==> src/rtl/mips_hilo_pkg.sv <==
`default_nettype none
// +----------------------------------------------------------------------+
// | mips_hilo_pkg : op codes, FSM encoding and defaults for hilo_ctrl    |
// | Rev 1.0                                                              |
// +----------------------------------------------------------------------+
package mips_hilo_pkg;

  localparam logic [2:0] OP_NOP  = 3'd0;
  localparam logic [2:0] OP_MULT = 3'd1;
  localparam logic [2:0] OP_MFHI = 3'd2;
  localparam logic [2:0] OP_MFLO = 3'd3;
  localparam logic [2:0] OP_MTHI = 3'd4;
  localparam logic [2:0] OP_MTLO = 3'd5;
  localparam logic [2:0] OP_MADD = 3'd6;
  localparam logic [2:0] OP_RSVD = 3'd7;

  localparam logic [1:0] ST_IDLE  = 2'd0;
  localparam logic [1:0] ST_START = 2'd1;
  localparam logic [1:0] ST_WAIT  = 2'd2;
`ifdef HILO_MADD_EN
  localparam logic [1:0] ST_ACC   = 2'd3;
`endif

  localparam int DEFAULT_TIMEOUT = 40;

endpackage
`default_nettype wire

==> src/rtl/hilo_watchdog.sv <==
`default_nettype none
// +----------------------------------------------------------------------+
// | hilo_watchdog : cycle counter with clear/enable and terminal count   |
// | Rev 1.0                                                              |
// +----------------------------------------------------------------------+
module hilo_watchdog #(
  parameter int TIMEOUT = 40
) (
  input  logic clk,
  input  logic rst,
  input  logic clr,
  input  logic en,
  output logic tc
);

  localparam int c_CNT_W = $clog2(TIMEOUT);
  localparam logic [c_CNT_W-1:0] c_LAST = c_CNT_W'(TIMEOUT - 1);

  logic [c_CNT_W-1:0] r_cnt;

  // tc marks the TIMEOUT-th enabled cycle; the counter saturates there
  assign tc = (r_cnt == c_LAST);

  always_ff @(posedge clk or negedge rst) begin
    if (!rst) begin
      r_cnt <= '0;
    end else if (clr) begin
      r_cnt <= '0;
    end else if (en && !tc) begin
      r_cnt <= r_cnt + 1'b1;
    end
  end

endmodule
`default_nettype wire

==> src/rtl/hilo_ctrl.sv <==
`default_nettype none
// +----------------------------------------------------------------------+
// | hilo_ctrl : HI/LO owner and sequencer for the iterative multiplier   |
// | Optional MADD (op 6) enabled by macro HILO_MADD_EN.    Rev 1.0       |
// +----------------------------------------------------------------------+
module hilo_ctrl
  import mips_hilo_pkg::*;
#(
  parameter int TIMEOUT = DEFAULT_TIMEOUT,
  parameter int OPW     = 3
) (
  input  logic           clk,
  input  logic           rst,
  input  logic           op_valid,
  input  logic [OPW-1:0] op_code,
  input  logic [31:0]    rs_val,
  input  logic [31:0]    rt_val,
  output logic           op_ready,
  output logic           stall,
  output logic [31:0]    rd_val,
  output logic           rd_valid,
  output logic           mult_start,
  output logic [31:0]    mult_a,
  output logic [31:0]    mult_b,
  output logic           mult_clr,
  input  logic           mult_end,
  input  logic [31:0]    mult_hi,
  input  logic [31:0]    mult_lo,
  output logic [31:0]    hi_q,
  output logic [31:0]    lo_q,
  output logic           busy,
  output logic           err,
  output logic           ill_op
);

  logic [1:0] r_state;
  logic       w_accept;
  logic       w_tc;
  logic       w_abort;

`ifdef HILO_MADD_EN
  logic        r_madd;
  logic [63:0] r_prod;
`endif

  assign op_ready   = (r_state == ST_IDLE);
  assign stall      = op_valid & ~op_ready;
  assign busy       = (r_state != ST_IDLE);
  assign mult_start = (r_state == ST_START);
  assign w_accept   = op_valid & op_ready;

  // mult_end wins over a timeout landing on the same edge
  assign w_abort  = (r_state == ST_WAIT) & ~mult_end & w_tc;
  assign mult_clr = ~rst | w_abort;

  hilo_watchdog #(.TIMEOUT(TIMEOUT)) u_wdog (
    .clk (clk),
    .rst (rst),
    .clr (r_state == ST_START),
    .en  (r_state == ST_WAIT),
    .tc  (w_tc)
  );

  always_ff @(posedge clk or negedge rst) begin
    if (!rst) begin
      r_state  <= ST_IDLE;
      hi_q     <= '0;
      lo_q     <= '0;
      rd_val   <= '0;
      rd_valid <= 1'b0;
      mult_a   <= '0;
      mult_b   <= '0;
      err      <= 1'b0;
      ill_op   <= 1'b0;
`ifdef HILO_MADD_EN
      r_madd   <= 1'b0;
      r_prod   <= '0;
`endif
    end else begin
      rd_valid <= 1'b0;
      ill_op   <= 1'b0;
      case (r_state)
        ST_IDLE: begin
          if (w_accept) begin
            case (op_code)
              OP_NOP: ;
              OP_MULT: begin
                mult_a  <= rs_val;
                mult_b  <= rt_val;
                r_state <= ST_START;
`ifdef HILO_MADD_EN
                r_madd  <= 1'b0;
`endif
              end
`ifdef HILO_MADD_EN
              OP_MADD: begin
                mult_a  <= rs_val;
                mult_b  <= rt_val;
                r_state <= ST_START;
                r_madd  <= 1'b1;
              end
`endif
              OP_MFHI: begin
                rd_val   <= hi_q;
                rd_valid <= 1'b1;
              end
              OP_MFLO: begin
                rd_val   <= lo_q;
                rd_valid <= 1'b1;
              end
              OP_MTHI: hi_q <= rs_val;
              OP_MTLO: lo_q <= rs_val;
              default: ill_op <= 1'b1;
            endcase
          end
        end
        ST_START: r_state <= ST_WAIT;
        ST_WAIT: begin
          if (mult_end) begin
`ifdef HILO_MADD_EN
            if (r_madd) begin
              r_prod  <= {mult_hi, mult_lo};
              r_state <= ST_ACC;
            end else begin
              {hi_q, lo_q} <= {mult_hi, mult_lo};
              r_state      <= ST_IDLE;
            end
`else
            {hi_q, lo_q} <= {mult_hi, mult_lo};
            r_state      <= ST_IDLE;
`endif
          end else if (w_tc) begin
            err     <= 1'b1;
            r_state <= ST_IDLE;
          end
        end
`ifdef HILO_MADD_EN
        ST_ACC: begin
          {hi_q, lo_q} <= {hi_q, lo_q} + r_prod;
          r_state      <= ST_IDLE;
        end
`endif
        default: r_state <= ST_IDLE;
      endcase
    end
  end

endmodule
`default_nettype wire

==> config.mk <==
export PLATFORM = asap7
export DESIGN_NAME = hilo_ctrl
export DESIGN_NICKNAME = d
export VERILOG_FILES = /design/src/rtl/mips_hilo_pkg.sv /design/src/rtl/hilo_watchdog.sv /design/src/rtl/hilo_ctrl.sv
export SDC_FILE = /design/constraint.sdc
export NUM_CORES = 1
export LEC_CHECK = 0
export BUFFER_PORTS_ARGS = -buffer_cell BUFx4_ASAP7_75t_R
export CORE_MARGIN = 1.2
export CORE_UTILIZATION = 42
export CORNER = TC
export DETAILED_ROUTE_END_ITERATION = 7
export PLACE_DENSITY = 0.7
export SYNTH_ARGS = -nofsm -noshare
export SYNTH_HDL_FRONTEND = slang
export SYNTH_SLANG_ARGS = --single-unit
==> constraint.sdc <==
# times in ps, capacitances in fF
create_clock -name clk -period 237 [get_ports clk]
set_input_delay 11.85 -clock clk [delete_from_list [all_inputs] [get_ports clk]]
set_output_delay 11.85 -clock clk [all_outputs]
set_load 10 [all_outputs]
==> asap7_excerpts/config.mk <==
# Some lines of asap7/config.mk
# A value set with ?= is a default, which the design's own settings replace.
export DONT_USE_CELLS          = *x1p*_ASAP7* *xp*_ASAP7*
export DONT_USE_CELLS          += SDF* ICG*
export IO_PLACER_H             ?= M4
export IO_PLACER_V             ?= M5
export PLACE_DENSITY ?= 0.60
export MIN_ROUTING_LAYER       ?= M2
export MIN_CLK_ROUTING_LAYER   ?= M4
export MAX_ROUTING_LAYER       ?= M7
==> asap7_excerpts/tech.lef <==
# Some lines of asap7/lef/asap7_tech_1x_201209.lef
LAYER M2
  TYPE ROUTING ;
  DIRECTION HORIZONTAL ;
  WIDTH 0.018 ;
  PITCH 0.045 0.036 ;
END M2
LAYER M3
  TYPE ROUTING ;
  DIRECTION VERTICAL ;
  PITCH 0.036 ;
  WIDTH 0.018 ;
END M3
LAYER M4
  TYPE ROUTING ;
  DIRECTION HORIZONTAL ;
  PITCH 0.048 ;
  WIDTH 0.024 ;
END M4
LAYER M5
  TYPE ROUTING ;
  DIRECTION VERTICAL ;
  PITCH 0.048 ;
  WIDTH 0.024 ;
END M5
LAYER M6
  TYPE ROUTING ;
  DIRECTION HORIZONTAL ;
  PITCH 0.064 ;
  WIDTH 0.032 ;
END M6
LAYER M7
  TYPE ROUTING ;
  DIRECTION VERTICAL ;
  PITCH 0.064 ;
  WIDTH 0.032 ;
  TYPE ROUTING ;
  DIRECTION VERTICAL ;
END M7
# Some lines of asap7/lef/asap7sc7p5t_28_R_1x_220121a.lef
SITE asap7sc7p5t
  CLASS CORE ;
  SIZE 0.054 BY 0.270 ;
END asap7sc7p5t
==> asap7_excerpts/setRC.tcl <==
# Some lines of asap7/setRC.tcl
# kohm/um and fF/um, for estimates until the routed wires are extracted.
set_layer_rc -layer M2 -resistance 4.62311E-02 -capacitance 1.84542E-01
set_layer_rc -layer M3 -resistance 3.63251E-02 -capacitance 1.53955E-01
set_layer_rc -layer M4 -resistance 2.03083E-02 -capacitance 1.89434E-01
set_layer_rc -layer M5 -resistance 1.93005E-02 -capacitance 1.71593E-01
set_layer_rc -layer M6 -resistance 1.18619E-02 -capacitance 1.76146E-01
set_layer_rc -layer M7 -resistance 1.25311E-02 -capacitance 1.47030E-01
set_wire_rc -signal -resistance 3.23151E-02 -capacitance 1.73323E-01
set_wire_rc -clock -resistance 5.13971E-02 -capacitance 1.44549E-01
==> asap7_excerpts/cells.lib <==
/* Parts of the Liberty data used for synthesis and timing (excerpt, values as in the source). It
   holds, for a selection of cell families, the type with the most total area after synthesis of run
   1. It also covers part of the worst setup path after layout of run 1. Some of that path's arcs
   have their delay table, with only the index points near the path's slews and loads. The other
   tables are samples, cut to their first index points. All files have the units and conditions of
   the first. Other cells, attributes and tables are omitted. */
/* asap7/lib/NLDM/asap7sc7p5t_AO_RVT_TT_nldm_211120.lib.gz */
library (asap7sc7p5t_AO_RVT_TT_nldm_211120) {
  delay_model : table_lookup;
  capacitive_load_unit (1,ff);
  leakage_power_unit : "1pW";
  time_unit : "1ps";
  voltage_unit : "1V";
  nom_temperature : 25;
  nom_voltage : 0.7;
  operating_conditions (PVT_0P7V_25C) {
    process : 1;
    temperature : 25;
    voltage : 0.7;
  }
  cell (AO21x2_ASAP7_75t_R) {
    area : 0.10206;
    leakage_power () {
      value : 173.034;
    }
    pin (Y) {
      direction : output;
      function : "(A1 * A2) + (B)";
      max_capacitance : 92.16;
    }
    pin (A1) {
      direction : input;
      capacitance : 0.556339;
    }
    pin (A2) {
      direction : input;
      capacitance : 0.5718;
    }
    pin (B) {
      direction : input;
      capacitance : 0.572446;
    }
  }
}
/* asap7/lib/NLDM/asap7sc7p5t_INVBUF_RVT_TT_nldm_220122.lib.gz */
library (asap7sc7p5t_INVBUF_RVT_TT_nldm_211120) {
  lu_table_template (delay_template_7x7_x1) {
    variable_1 : input_net_transition;
    variable_2 : total_output_net_capacitance;
  }
  power_lut_template (power_template_7x7_x1) {
    variable_1 : input_transition_time;
    variable_2 : total_output_net_capacitance;
  }
  cell (BUFx6f_ASAP7_75t_R) {
    area : 0.1458;
    pin (Y) {
      direction : output;
      function : "A";
      max_capacitance : 184.32;
      timing () {
        related_pin : "A";
        timing_sense : positive_unate;
        timing_type : combinational;
        cell_rise (delay_template_7x7_x1) {
          index_1 ("10, 20");
          index_2 ("2.88, 5.76, 11.52");
          values ( \
            "16.4199, 18.8364, 23.095", \
            "19.7255, 22.1322, 26.3731" \
          );
        }
      }
    }
    pin (A) {
      direction : input;
      capacitance : 1.20287;
    }
  }
  cell (INVx1_ASAP7_75t_R) {
    area : 0.04374;
    leakage_power () {
      value : 51.1588;
    }
    pin (Y) {
      direction : output;
      function : "!A";
      max_capacitance : 46.08;
      internal_power () {
        related_pin : "A";
        rise_power (power_template_7x7_x1) {
          index_1 ("5, 10, 20");
          index_2 ("0.72, 1.44");
          values ( \
            "0.121576, 0.124757", \
            "0.116237, 0.119238", \
            "0.114365, 0.116262" \
          );
        }
      }
    }
    pin (A) {
      direction : input;
      capacitance : 0.619928;
    }
  }
}
/* asap7/lib/NLDM/asap7sc7p5t_OA_RVT_TT_nldm_211120.lib.gz */
library (asap7sc7p5t_OA_RVT_TT_nldm_211120) {
  cell (OAI21x1_ASAP7_75t_R) {
    area : 0.11664;
    leakage_power () {
      value : 140.085;
    }
    pin (Y) {
      direction : output;
      function : "(!A1 * !A2) + (!B)";
      max_capacitance : 46.08;
    }
    pin (A1) {
      direction : input;
      capacitance : 1.1124;
    }
    pin (A2) {
      direction : input;
      capacitance : 0.952497;
    }
    pin (B) {
      direction : input;
      capacitance : 1.25069;
    }
  }
}
/* asap7/lib/NLDM/asap7sc7p5t_SEQ_RVT_TT_nldm_220123.lib */
library (asap7sc7p5t_SEQ_RVT_TT_nldm_220123) {
  lu_table_template (delay_template_7x7) {
    variable_1 : input_net_transition;
    variable_2 : total_output_net_capacitance;
  }
  power_lut_template (passive_power_template_7x1) {
    variable_1 : input_transition_time;
  }
  cell (DFFASRHQNx1_ASAP7_75t_R) {
    area : 0.37908;
    leakage_power () {
      value : 288.555;
    }
    pin (QN) {
      direction : output;
      function : "IQN";
      max_capacitance : 46.08;
      timing () {
        related_pin : "CLK";
        timing_sense : non_unate;
        timing_type : rising_edge;
        cell_fall (delay_template_7x7) {
          index_1 ("10, 20");
          index_2 ("0.72, 1.44, 2.88, 5.76");
          values ( \
            "54.0278, 59.8579, 68.9454, 82.3745", \
            "57.3852, 63.2169, 72.3062, 85.7377" \
          );
        }
      }
    }
    pin (CLK) {
      direction : input;
      capacitance : 0.462899;
      internal_power () {
        when : "(!D * !RESETN * !SETN * !QN)";
        rise_power (passive_power_template_7x1) {
          index_1 ("5, 10");
          values ( \
            "0.267014, 0.264108" \
          );
        }
      }
    }
    pin (D) {
      direction : input;
      capacitance : 0.561679;
    }
    pin (RESETN) {
      direction : input;
      capacitance : 0.73979;
    }
    pin (SETN) {
      direction : input;
      capacitance : 1.07945;
    }
    ff (IQN,IQNN) {
      clear : "!SETN";
      clocked_on : "CLK";
      next_state : "!D";
      preset : "!RESETN";
    }
  }
}
/* asap7/lib/NLDM/asap7sc7p5t_SIMPLE_RVT_TT_nldm_211120.lib.gz */
library (asap7sc7p5t_SIMPLE_RVT_TT_nldm_211120) {
  lu_table_template (delay_template_7x7_x1) {
    variable_1 : input_net_transition;
    variable_2 : total_output_net_capacitance;
  }
  cell (AND2x2_ASAP7_75t_R) {
    area : 0.08748;
    leakage_power () {
      value : 149.786;
    }
    pin (Y) {
      direction : output;
      function : "(A * B)";
      max_capacitance : 92.16;
    }
    pin (A) {
      direction : input;
      capacitance : 0.483326;
    }
    pin (B) {
      direction : input;
      capacitance : 0.526322;
    }
  }
  cell (NAND2x2_ASAP7_75t_R) {
    area : 0.1458;
    pin (Y) {
      direction : output;
      function : "(!A) + (!B)";
      max_capacitance : 92.16;
      timing () {
        related_pin : "B";
        timing_sense : negative_unate;
        timing_type : combinational;
        cell_rise (delay_template_7x7_x1) {
          index_1 ("20, 40");
          index_2 ("1.44, 2.88, 5.76");
          values ( \
            "13.4508, 16.9193, 22.8014", \
            "17.9853, 22.6464, 30.0821" \
          );
        }
      }
    }
    pin (A) {
      direction : input;
      capacitance : 1.92205;
    }
    pin (B) {
      direction : input;
      capacitance : 2.03952;
    }
  }
  cell (OR3x1_ASAP7_75t_R) {
    area : 0.08748;
    pin (Y) {
      direction : output;
      function : "(A) + (B) + (C)";
      max_capacitance : 46.08;
      timing () {
        related_pin : "B";
        timing_sense : positive_unate;
        timing_type : combinational;
        cell_fall (delay_template_7x7_x1) {
          index_1 ("20, 40");
          index_2 ("2.88, 5.76");
          values ( \
            "40.4876, 50.7821", \
            "45.0603, 55.3883" \
          );
        }
      }
    }
    pin (A) {
      direction : input;
      capacitance : 0.591509;
    }
    pin (B) {
      direction : input;
      capacitance : 0.553062;
    }
    pin (C) {
      direction : input;
      capacitance : 0.553348;
    }
  }
}
; ---- Use of the excerpt's cells after synthesis of run 1
[synth_cell_usage]
columns = cell_type, n, total_area_um2
row1 = DFFASRHQNx1, 171, 64.823
row2 = INVx1, 206, 9.010
row3 = OAI21x1, 64, 7.465
row4 = AO21x2, 58, 5.919
row5 = AND2x2, 67, 5.861
row6 = OR3x1, 34, 2.974
row7 = BUFx6f, 8, 1.166
row8 = NAND2x2, 1, 0.146
row9 = other types (22), 349, 36.333
row10 = total, 958, 133.699

; ---- Slew, load and delay along the final worst setup path of run 1
; Extracted parasitics: loads include the wires, and delays are computed at the effective capacitance, not at the whole load.
[layout_path_start]
path_type = reg2out
launch_clk_at_ps = 85.8
[layout_arcs]
columns = cell_type, pins, edge_in_out, wire_delay_in_ps, in_slew_ps, fanout, output_load_fF, arc_delay_ps
row1 = DFFASRHQNx1, CLK to QN, rise to fall, 0.0, 17.6, 3, 2.21, 67.2
row2 = OR5x1, D to Y, fall to fall, 0.2, 33.9, 3, 1.93, 57.2
row3 = OR3x1, B to Y, fall to fall, 0.2, 25.7, 2, 3.10, 42.4
row4 = NAND2x2, B to Y, fall to rise, 0.3, 28.6, 1, 1.81, 16.3
row5 = BUFx6f, A to Y, rise to rise, 0.3, 17.2, 1, 10.21, 23.9
[layout_path_end]
arrival_ps = 294.9
required_time_ps = 225.2
setup_slack_ps = -69.8

==> results of run 1 <==
[sequential cells by signal, summed over array words and instances (netlist names)]
register / count
lo_q: 32
r_state: 2
u_wdog.r_cnt: 6
rd_val: 32
mult_a: 32
mult_b: 32
rd_valid: 1
err: 1
ill_op: 1
hi_q: 32
[tightest hold or removal path: cells and delay by family]
kind | cells | cell delay, ps
buffers and inverters | 2 | 29
AO/OA/AOI/OAI | 1 | 8
AND/OR/NAND/NOR | 2 | 55
[final cells by class]
| cell class | instances | area, sq um |
|---|---|---|
| fillers | 1488 | 95.3 |
| flip-flops and latches | 171 | 64.8 |
| repair buffers | 601 | 63.2 |
| multi-input cells | 497 | 62.2 |
| inverters | 209 | 9.42 |
| tie cells | 171 | 7.48 |
| clock buffers | 22 | 4.36 |
| well taps | 130 | 3.79 |
| clock inverters | 9 | 1.12 |
| repair inverters | 1 | 0.0583 |
[report_power, final]
| group | switching [uW] | leakage, uW | internal (uW) |
|---|---|---|---|
| logic | 1180 | 0.160 | 697 |
| clock network | 354 | 0.00764 | 402 |
| registers | 145 | 0.0302 | 1020 |
| total | 1680 | 0.197 | 2120 |
[Yosys cell counts, types with 2 or more instances]
cell type / number / area [sq um]
INVx1: 206 / 9.01
DFFASRHQNx1: 171 / 64.8
OA21x2: 70 / 7.14
AND2x2: 67 / 5.86
OAI21x1: 64 / 7.46
AO21x2: 58 / 5.92
BUFx2: 56 / 4.08
AND3x1: 37 / 3.24
AOI21x1: 35 / 4.08
AO221x1: 34 / 4.96
OR3x1: 34 / 2.97
AND5x1: 33 / 3.85
OR5x1: 33 / 3.85
BUFx3: 16 / 1.40
AO21x1: 9 / 0.787
BUFx6f: 8 / 1.17
NAND2x1: 7 / 0.612
NOR2x1: 4 / 0.350
AND4x1: 2 / 0.204
INVx2: 2 / 0.117
NAND3x1: 2 / 0.321
OR4x1: 2 / 0.204
[metrics by stage]
stage                     hold slack [ps]  TNS, ps  power (uW)  setup slack (ps)  cell area [sq um]
after detailed placement             10.2    -2949        2930             -28.4                183
final                                3.27    -8179        3800             -69.8                216
after global placement               10.3    -2351        2920             -22.7                183
after floorplan                     -9.31    -4845        2370             -61.8                147
after CTS                           0.171    -8012        3750             -71.8                206
after global routing               -0.784    -9096        3890             -80.9                216
[cell families (layout without fill, tap and decap cells)]
kind of cell,count (synthesis),after routing,share of synthesized area
and+or+nand+nor,224,224,0.164
buffers and inverters,289,842,0.119
other,1,171,0.000327
AOI/OAI and AO/OA,273,273,0.232
DFF,171,171,0.485
[layer usage]
metal	vias to the layer above	share of wire	GRT usage
M6	0	0	0
M3	1045	0.47	0.229
M4	197	0.14	0.0500
M5	0	0.054	0.0449
M1	4466	-	-
M7	-	0	0
M2	6752	0.33	0.283
[worst max path at each step]
stage,end,slack [ps],depth (start not counted)
final,mult_clr,-70,4
after global routing,mult_clr,-81,4
after CTS,mult_clr,-72,4
after detailed placement,hi_q[20]$_DFFE_PN0P_,-28,6
after global placement,hi_q[19]$_DFFE_PN0P_,-23,6
after floorplan,hi_q[1]$_DFFE_PN0P_,-62,6
[what timing repair did]
item	CTS	global route
hold endpoints to repair	270	25
pin swaps	8	64
gates resized for setup	97	128
setup buffers	21	17
hold buffers	147	25
cloned	20	10
setup endpoints to repair	172	170
==> results.sh, run 1 <==
export IMPL_initial_core_util=0.429
export IMPL_diodes=0
export IMPL_grt_overflow=0
export IMPL_layout_drive_gt1_share=0.522
export IMPL_hold_end="lo_q[19]$_DFFE_PN0P_"
export IMPL_end_kind="output port"
export IMPL_numPortBuffers=302
export IMPL_async_reset_ff_frac=1.00
export IMPL_routabilityCongestion=0.581
export IMPL_layout_nets=1804
export IMPL_ff2ff_setup_slack_ps=-65
export IMPL_insertion_delay_ps=87
export IMPL_finalCritPeriodShare=1.29
export IMPL_timing_rr_start="r_state[0]$_DFFE_PN0P_"
export IMPL_cap_violations=0
export IMPL_io_pins=303
export IMPL_hold_path_class="primary input to flop"
export IMPL_rsz0062_at_grt="true"
export IMPL_ys_seq_area_frac=0.485
export IMPL_wl_m3_mm=2.09
export IMPL_slowest_stage="DFFASRHQNx1"
export IMPL_numCtsBuffers=17
export IMPL_hold_start="mult_lo[19]"
export IMPL_routed_wl_mm=4.41
export IMPL_final_core_util=0.694
export IMPL_holdPathStages=5
export IMPL_first_pass_iters=4
export IMPL_path_clk_slew_ps=18
export IMPL_worst_path_buf_inv=1
export IMPL_netlist_area_sq_um=134
export IMPL_die_area_sq_um=410
export IMPL_core_sq_um=312
export IMPL_slew_violations=0
export IMPL_cp_required_ps=225
export IMPL_r2r_cells=9
export IMPL_area_growth_pct=61.9
export IMPL_synth_warnings=1
export IMPL_drtIter0Drc=305
export IMPL_cts_tree="built"
export IMPL_ir_drop_mv=5.78
export IMPL_cp_top_family="simple AND/OR/NAND/NOR gates"
export IMPL_fin_skew_ps=6.82
export IMPL_wl_per_cell_um=2.44
export IMPL_htreeDepth=4
export IMPL_die_w_um=20.2
export IMPL_m2Wirelength_mm=1.46
export IMPL_cts_sinks=171
export IMPL_syn_instance_count=958
export IMPL_worstPathMaxFanout=3
export IMPL_grt_pass1_wl_mm=6.31
export IMPL_vias=12460
export IMPL_rows=65
export IMPL_ys_ff_latch=171
export IMPL_cp_arrival_ps=295
export IMPL_cpPeakStageDelay_ps=67
export IMPL_dp_cells=1549
export IMPL_postRouteAntennaNets=0
export IMPL_finalCriticalPeriod_ps=307
export IMPL_max_slew_margin=0.263
export IMPL_wl_m4_um=626
export IMPL_setup_viol=168
export IMPL_clock_path_buffers=2
export IMPL_drc_errors=0
export IMPL_fmaxAchievable_mhz=3260
export IMPL_dp_hpwl_mm=2.97
export IMPL_worst_pin_slew_ps=236
export IMPL_final_common_cell="BUFx4"
export IMPL_violations="setup timing"
export IMPL_grt_max_degree=133
export IMPL_cts_root_buffer="BUFx4"
export IMPL_die_h_um=20.2
export IMPL_vias_per_cell=6.88
export IMPL_r2r_end="hi_q[17]$_DFFE_PN0P_"
export IMPL_cp_start_kind="flop"
export IMPL_hold_viol=0
export IMPL_gr_usage_all_layers=0.123
export IMPL_layout_common_cells="BUFx4 (297), INVx1 (203), BUFx2 (173)"
export IMPL_p_leak_uw=0.197
export IMPL_setup_worst_path_class="flop to output port"
export IMPL_powerDensity_nw_per_um2=17500
export IMPL_critPathLaunch="u_wdog.r_cnt[2]$_DFFE_PN0P_"
export IMPL_syn_avg_cell_area_sq_um=0.140
export IMPL_fin_ws_ps=-69.8
export IMPL_grt_pass1_vias=11224
export IMPL_fin_cells=1811
export IMPL_synthFlopType="DFFASRHQNx1"
export IMPL_status="complete, but fails checks"
export IMPL_crit_chain="OR5x1 > OR3x1 > NAND2x2 > BUFx6f"
export IMPL_yosysUniqueCellTypes=30
No activity file was read; power rests on OpenSTA's default activity.
==> run 2, diff against run 1 <==
--- a/config.mk
+++ b/config.mk
@@ -5,6 +5,7 @@
 export SDC_FILE = /design/constraint.sdc
 export NUM_CORES = 1
 export LEC_CHECK = 0
+export ABC_AREA = 1
 export BUFFER_PORTS_ARGS = -buffer_cell BUFx4_ASAP7_75t_R
 export CORE_MARGIN = 1.2
 export CORE_UTILIZATION = 42
==> results.sh, run 2 <==
export IMPL_numCtsBuffers=17
export IMPL_netlist_area_sq_um=134
export IMPL_cp_endpoint="hi_q[29]$_DFFE_PN0P_"
export IMPL_gr_usage_all_layers=0.135
export IMPL_wl_m4_um=630
export IMPL_async_reset_ff_frac=1.00
export IMPL_drc_errors=0
export IMPL_vias_per_cell=6.56
export IMPL_die_area_sq_um=410
export IMPL_fin_ws_ps=-49.1
export IMPL_p_leak_uw=0.192
export IMPL_worst_pin_slew_ps=200
export IMPL_pre_cts_ws_ps=-12.4
export IMPL_finalCriticalPeriod_ps=286
export IMPL_postRouteAntennaNets=0
export IMPL_ir_drop_mv=5.96
export IMPL_grt_max_degree=85
export IMPL_clock_path_buffers=2
export IMPL_ys_seq_area_frac=0.484
export IMPL_routabilityCongestion=0.561
export IMPL_synthFlopType="DFFASRHQNx1"
export IMPL_m2Wirelength_mm=1.51
export IMPL_rsz0062_at_grt="true"
export IMPL_setup_worst_path_class="flop to flop"
export IMPL_dp_hpwl_mm=2.74
export IMPL_status="complete, but fails checks"
export IMPL_yosysMostFrequentCell="INVx1"
export IMPL_end_kind="flop"
export IMPL_hold_path_class="primary input to asynchronous set/reset pin"
export IMPL_io_pins=303
export IMPL_final_common_cell="BUFx2"
export IMPL_cp_start_kind="flop"
export IMPL_timing_rr_start="r_state[1]$_DFFE_PN0P_"
export IMPL_area_growth_pct=66.6
export IMPL_ys_ff_latch=171
export IMPL_die_h_um=20.3
export IMPL_synth_warnings=1
export IMPL_violations="setup timing"
export IMPL_vias=13169
export IMPL_fin_area_sq_um=223
export IMPL_wl_m3_mm=2.33
export IMPL_syn_instance_count=980
export IMPL_yosysUniqueCellTypes=23
export IMPL_synth_common_cells="INVx1 (239), DFFASRHQNx1 (171), OAI21x1 (136)"
export IMPL_setup_viol=174
export IMPL_netlist_top_cells_area="DFFASRHQNx1 (48%), OAI21x1 (12%), INVx1 (7.8%)"
export IMPL_layout_drive_gt1_share=0.489
export IMPL_core_sq_um=312
export IMPL_grt_pass1_vias=12027
export IMPL_numPortBuffers=302
export IMPL_wl_per_cell_um=2.34
export IMPL_cts_root_buffer="BUFx4"
export IMPL_yosysTopAreaCellShare=0.484
export IMPL_initial_core_util=0.429
export IMPL_cp_arrival_ps=352
export IMPL_powerDensity_nw_per_um2=18300
export IMPL_first_pass_iters=4
export IMPL_grt_overflow=0
export IMPL_layout_nets=2002
export IMPL_drtIter0Drc=254
export IMPL_fin_skew_ps=5.73
export IMPL_diodes=0
export IMPL_grt_pass1_wl_mm=6.86
export IMPL_fillers=1414
export IMPL_finalCritPeriodShare=1.21
export IMPL_hold_ws_ps=1.31
export IMPL_fmaxAchievable_mhz=3500
export IMPL_routed_top_layer="M5"
export IMPL_cts_tree="built"
export IMPL_cap_violations=0
export IMPL_finalPower_uw=4090
export IMPL_die_w_um=20.3
export IMPL_routed_wl_mm=4.69
export IMPL_insertion_delay_ps=87
export IMPL_synth_area_leader_cell="DFFASRHQNx1"
export IMPL_cts_sinks=171
export IMPL_syn_avg_cell_area_sq_um=0.137
export IMPL_max_slew_margin=0.375
export IMPL_layout_common_cells="BUFx2 (322), BUFx4 (288), INVx1 (220)"
export IMPL_critPathLaunch="r_state[1]$_DFFE_PN0P_"
export IMPL_worstPathMaxFanout=6
export IMPL_place_area_sq_um=174
export IMPL_r2r_cells=9
export IMPL_r2r_end="hi_q[29]$_DFFE_PN0P_"
export IMPL_path_clk_slew_ps=18
export IMPL_hold_viol=0
export IMPL_slew_violations=0
export IMPL_ff2ff_setup_slack_ps=-49
export IMPL_rows=65
export IMPL_cp_required_ps=303
export IMPL_htreeDepth=4
[run 2: cell count changes in the layout (fill, tap and decap cells not counted), moves of 29 or more]
cell	change
BUFx2	+149
AND5x2	-30
NAND2x1	+35
OR5x1	-33
AND3x1	+29
OAI21x1	+72
AND2x4	-57
AOI21x1	-30
AOI22x1	+32
AO21x2	-59
AO21x1	+91
AO221x1	-34
OR3x1	-33
[run 2: worst min-delay path by stage]
stage,cells past startpoint,slack [ps],from,endpoint
finish,5,1,rst,hi_q[29]$_DFFE_PN0P_
global route,6,0.03,mult_lo[7],lo_q[7]$_DFFE_PN0P_
CTS,5,0.03,op_code[1],ill_op$_DFF_PN0_
detailed placement,1,20,rst,rd_valid$_DFF_PN0_
global placement,1,18,rst,rd_valid$_DFF_PN0_
floorplan,0,-9,rst,err$_DFFE_PN0P_
[run 2: final cells by class]
type,instances,area (sq um),area share
multi-input combinational,505,53.9,0.242
clock buffer,19,3.75,0.0168
tie,171,7.48,0.0336
clock inverter,11,1.28,0.00576
inverter,242,11.1,0.0496
sequential,171,64.8,0.291
timing repair buffer,759,76.9,0.345
tap,130,3.79,0.0170
[run 2: metrics by stage]
step           utilization  TNS [ps]  cells
2_1_floorplan            -     -1191   1150
3_3_place_gp         0.557      -406   1550
3_5_place_dp         0.557      -640   1550
4_1_cts              0.693     -4661   1959
5_1_grt              0.715     -6385   2008
6_report             0.715     -5500   2008
[run 2: critical path: stages (launching register included)]
cell and delay [ps]:
DFFASRHQNx1 68, BUFx3 27, BUFx3 18, AND3x4 26, AOI21x1 26, BUFx6f 31
BUFx12f 22, BUFx12f 17, OAI21x1 12, OAI21x1 11
[run 2: power breakdown]
part | total, uW | switching, uW | internal (uW)
Clock | 712 | 359 | 353
Sequential | 1140 | 143 | 992
Combinational | 2240 | 1380 | 857
Total | 4090 | 1890 | 2200
[run 2: repair_timing]
item,in CTS,in global routing
pin swaps,73,54
setup buffers,26,43
cloned,39,3
hold buffers,315,7
gates resized for setup,157,67
hold endpoints to repair,302,7
endpoints found under the setup margin,164,222
[run 2: metal layers]
metal  vias to the layer above  GRT usage
M1                        4687          -
M2                        7110      0.289
M3                        1171      0.278
M4                         201     0.0469
M5                           0     0.0447
M6                           0          0
M7                           -          0
[run 2: cell families (layout without fill, tap and decap cells)]
| logic type | after synthesis | in the layout | share of synthesized area |
|---|---|---|---|
| AOI/OAI and AO/OA | 338 | 338 | 0.273 |
| xor gates and xnor gates | 3 | 3 | 0.00360 |
| buffers and inverters | 309 | 1031 | 0.132 |
| DFF | 171 | 171 | 0.484 |
| other | 1 | 171 | 0.000327 |
| and+or+nand+nor | 158 | 164 | 0.107 |
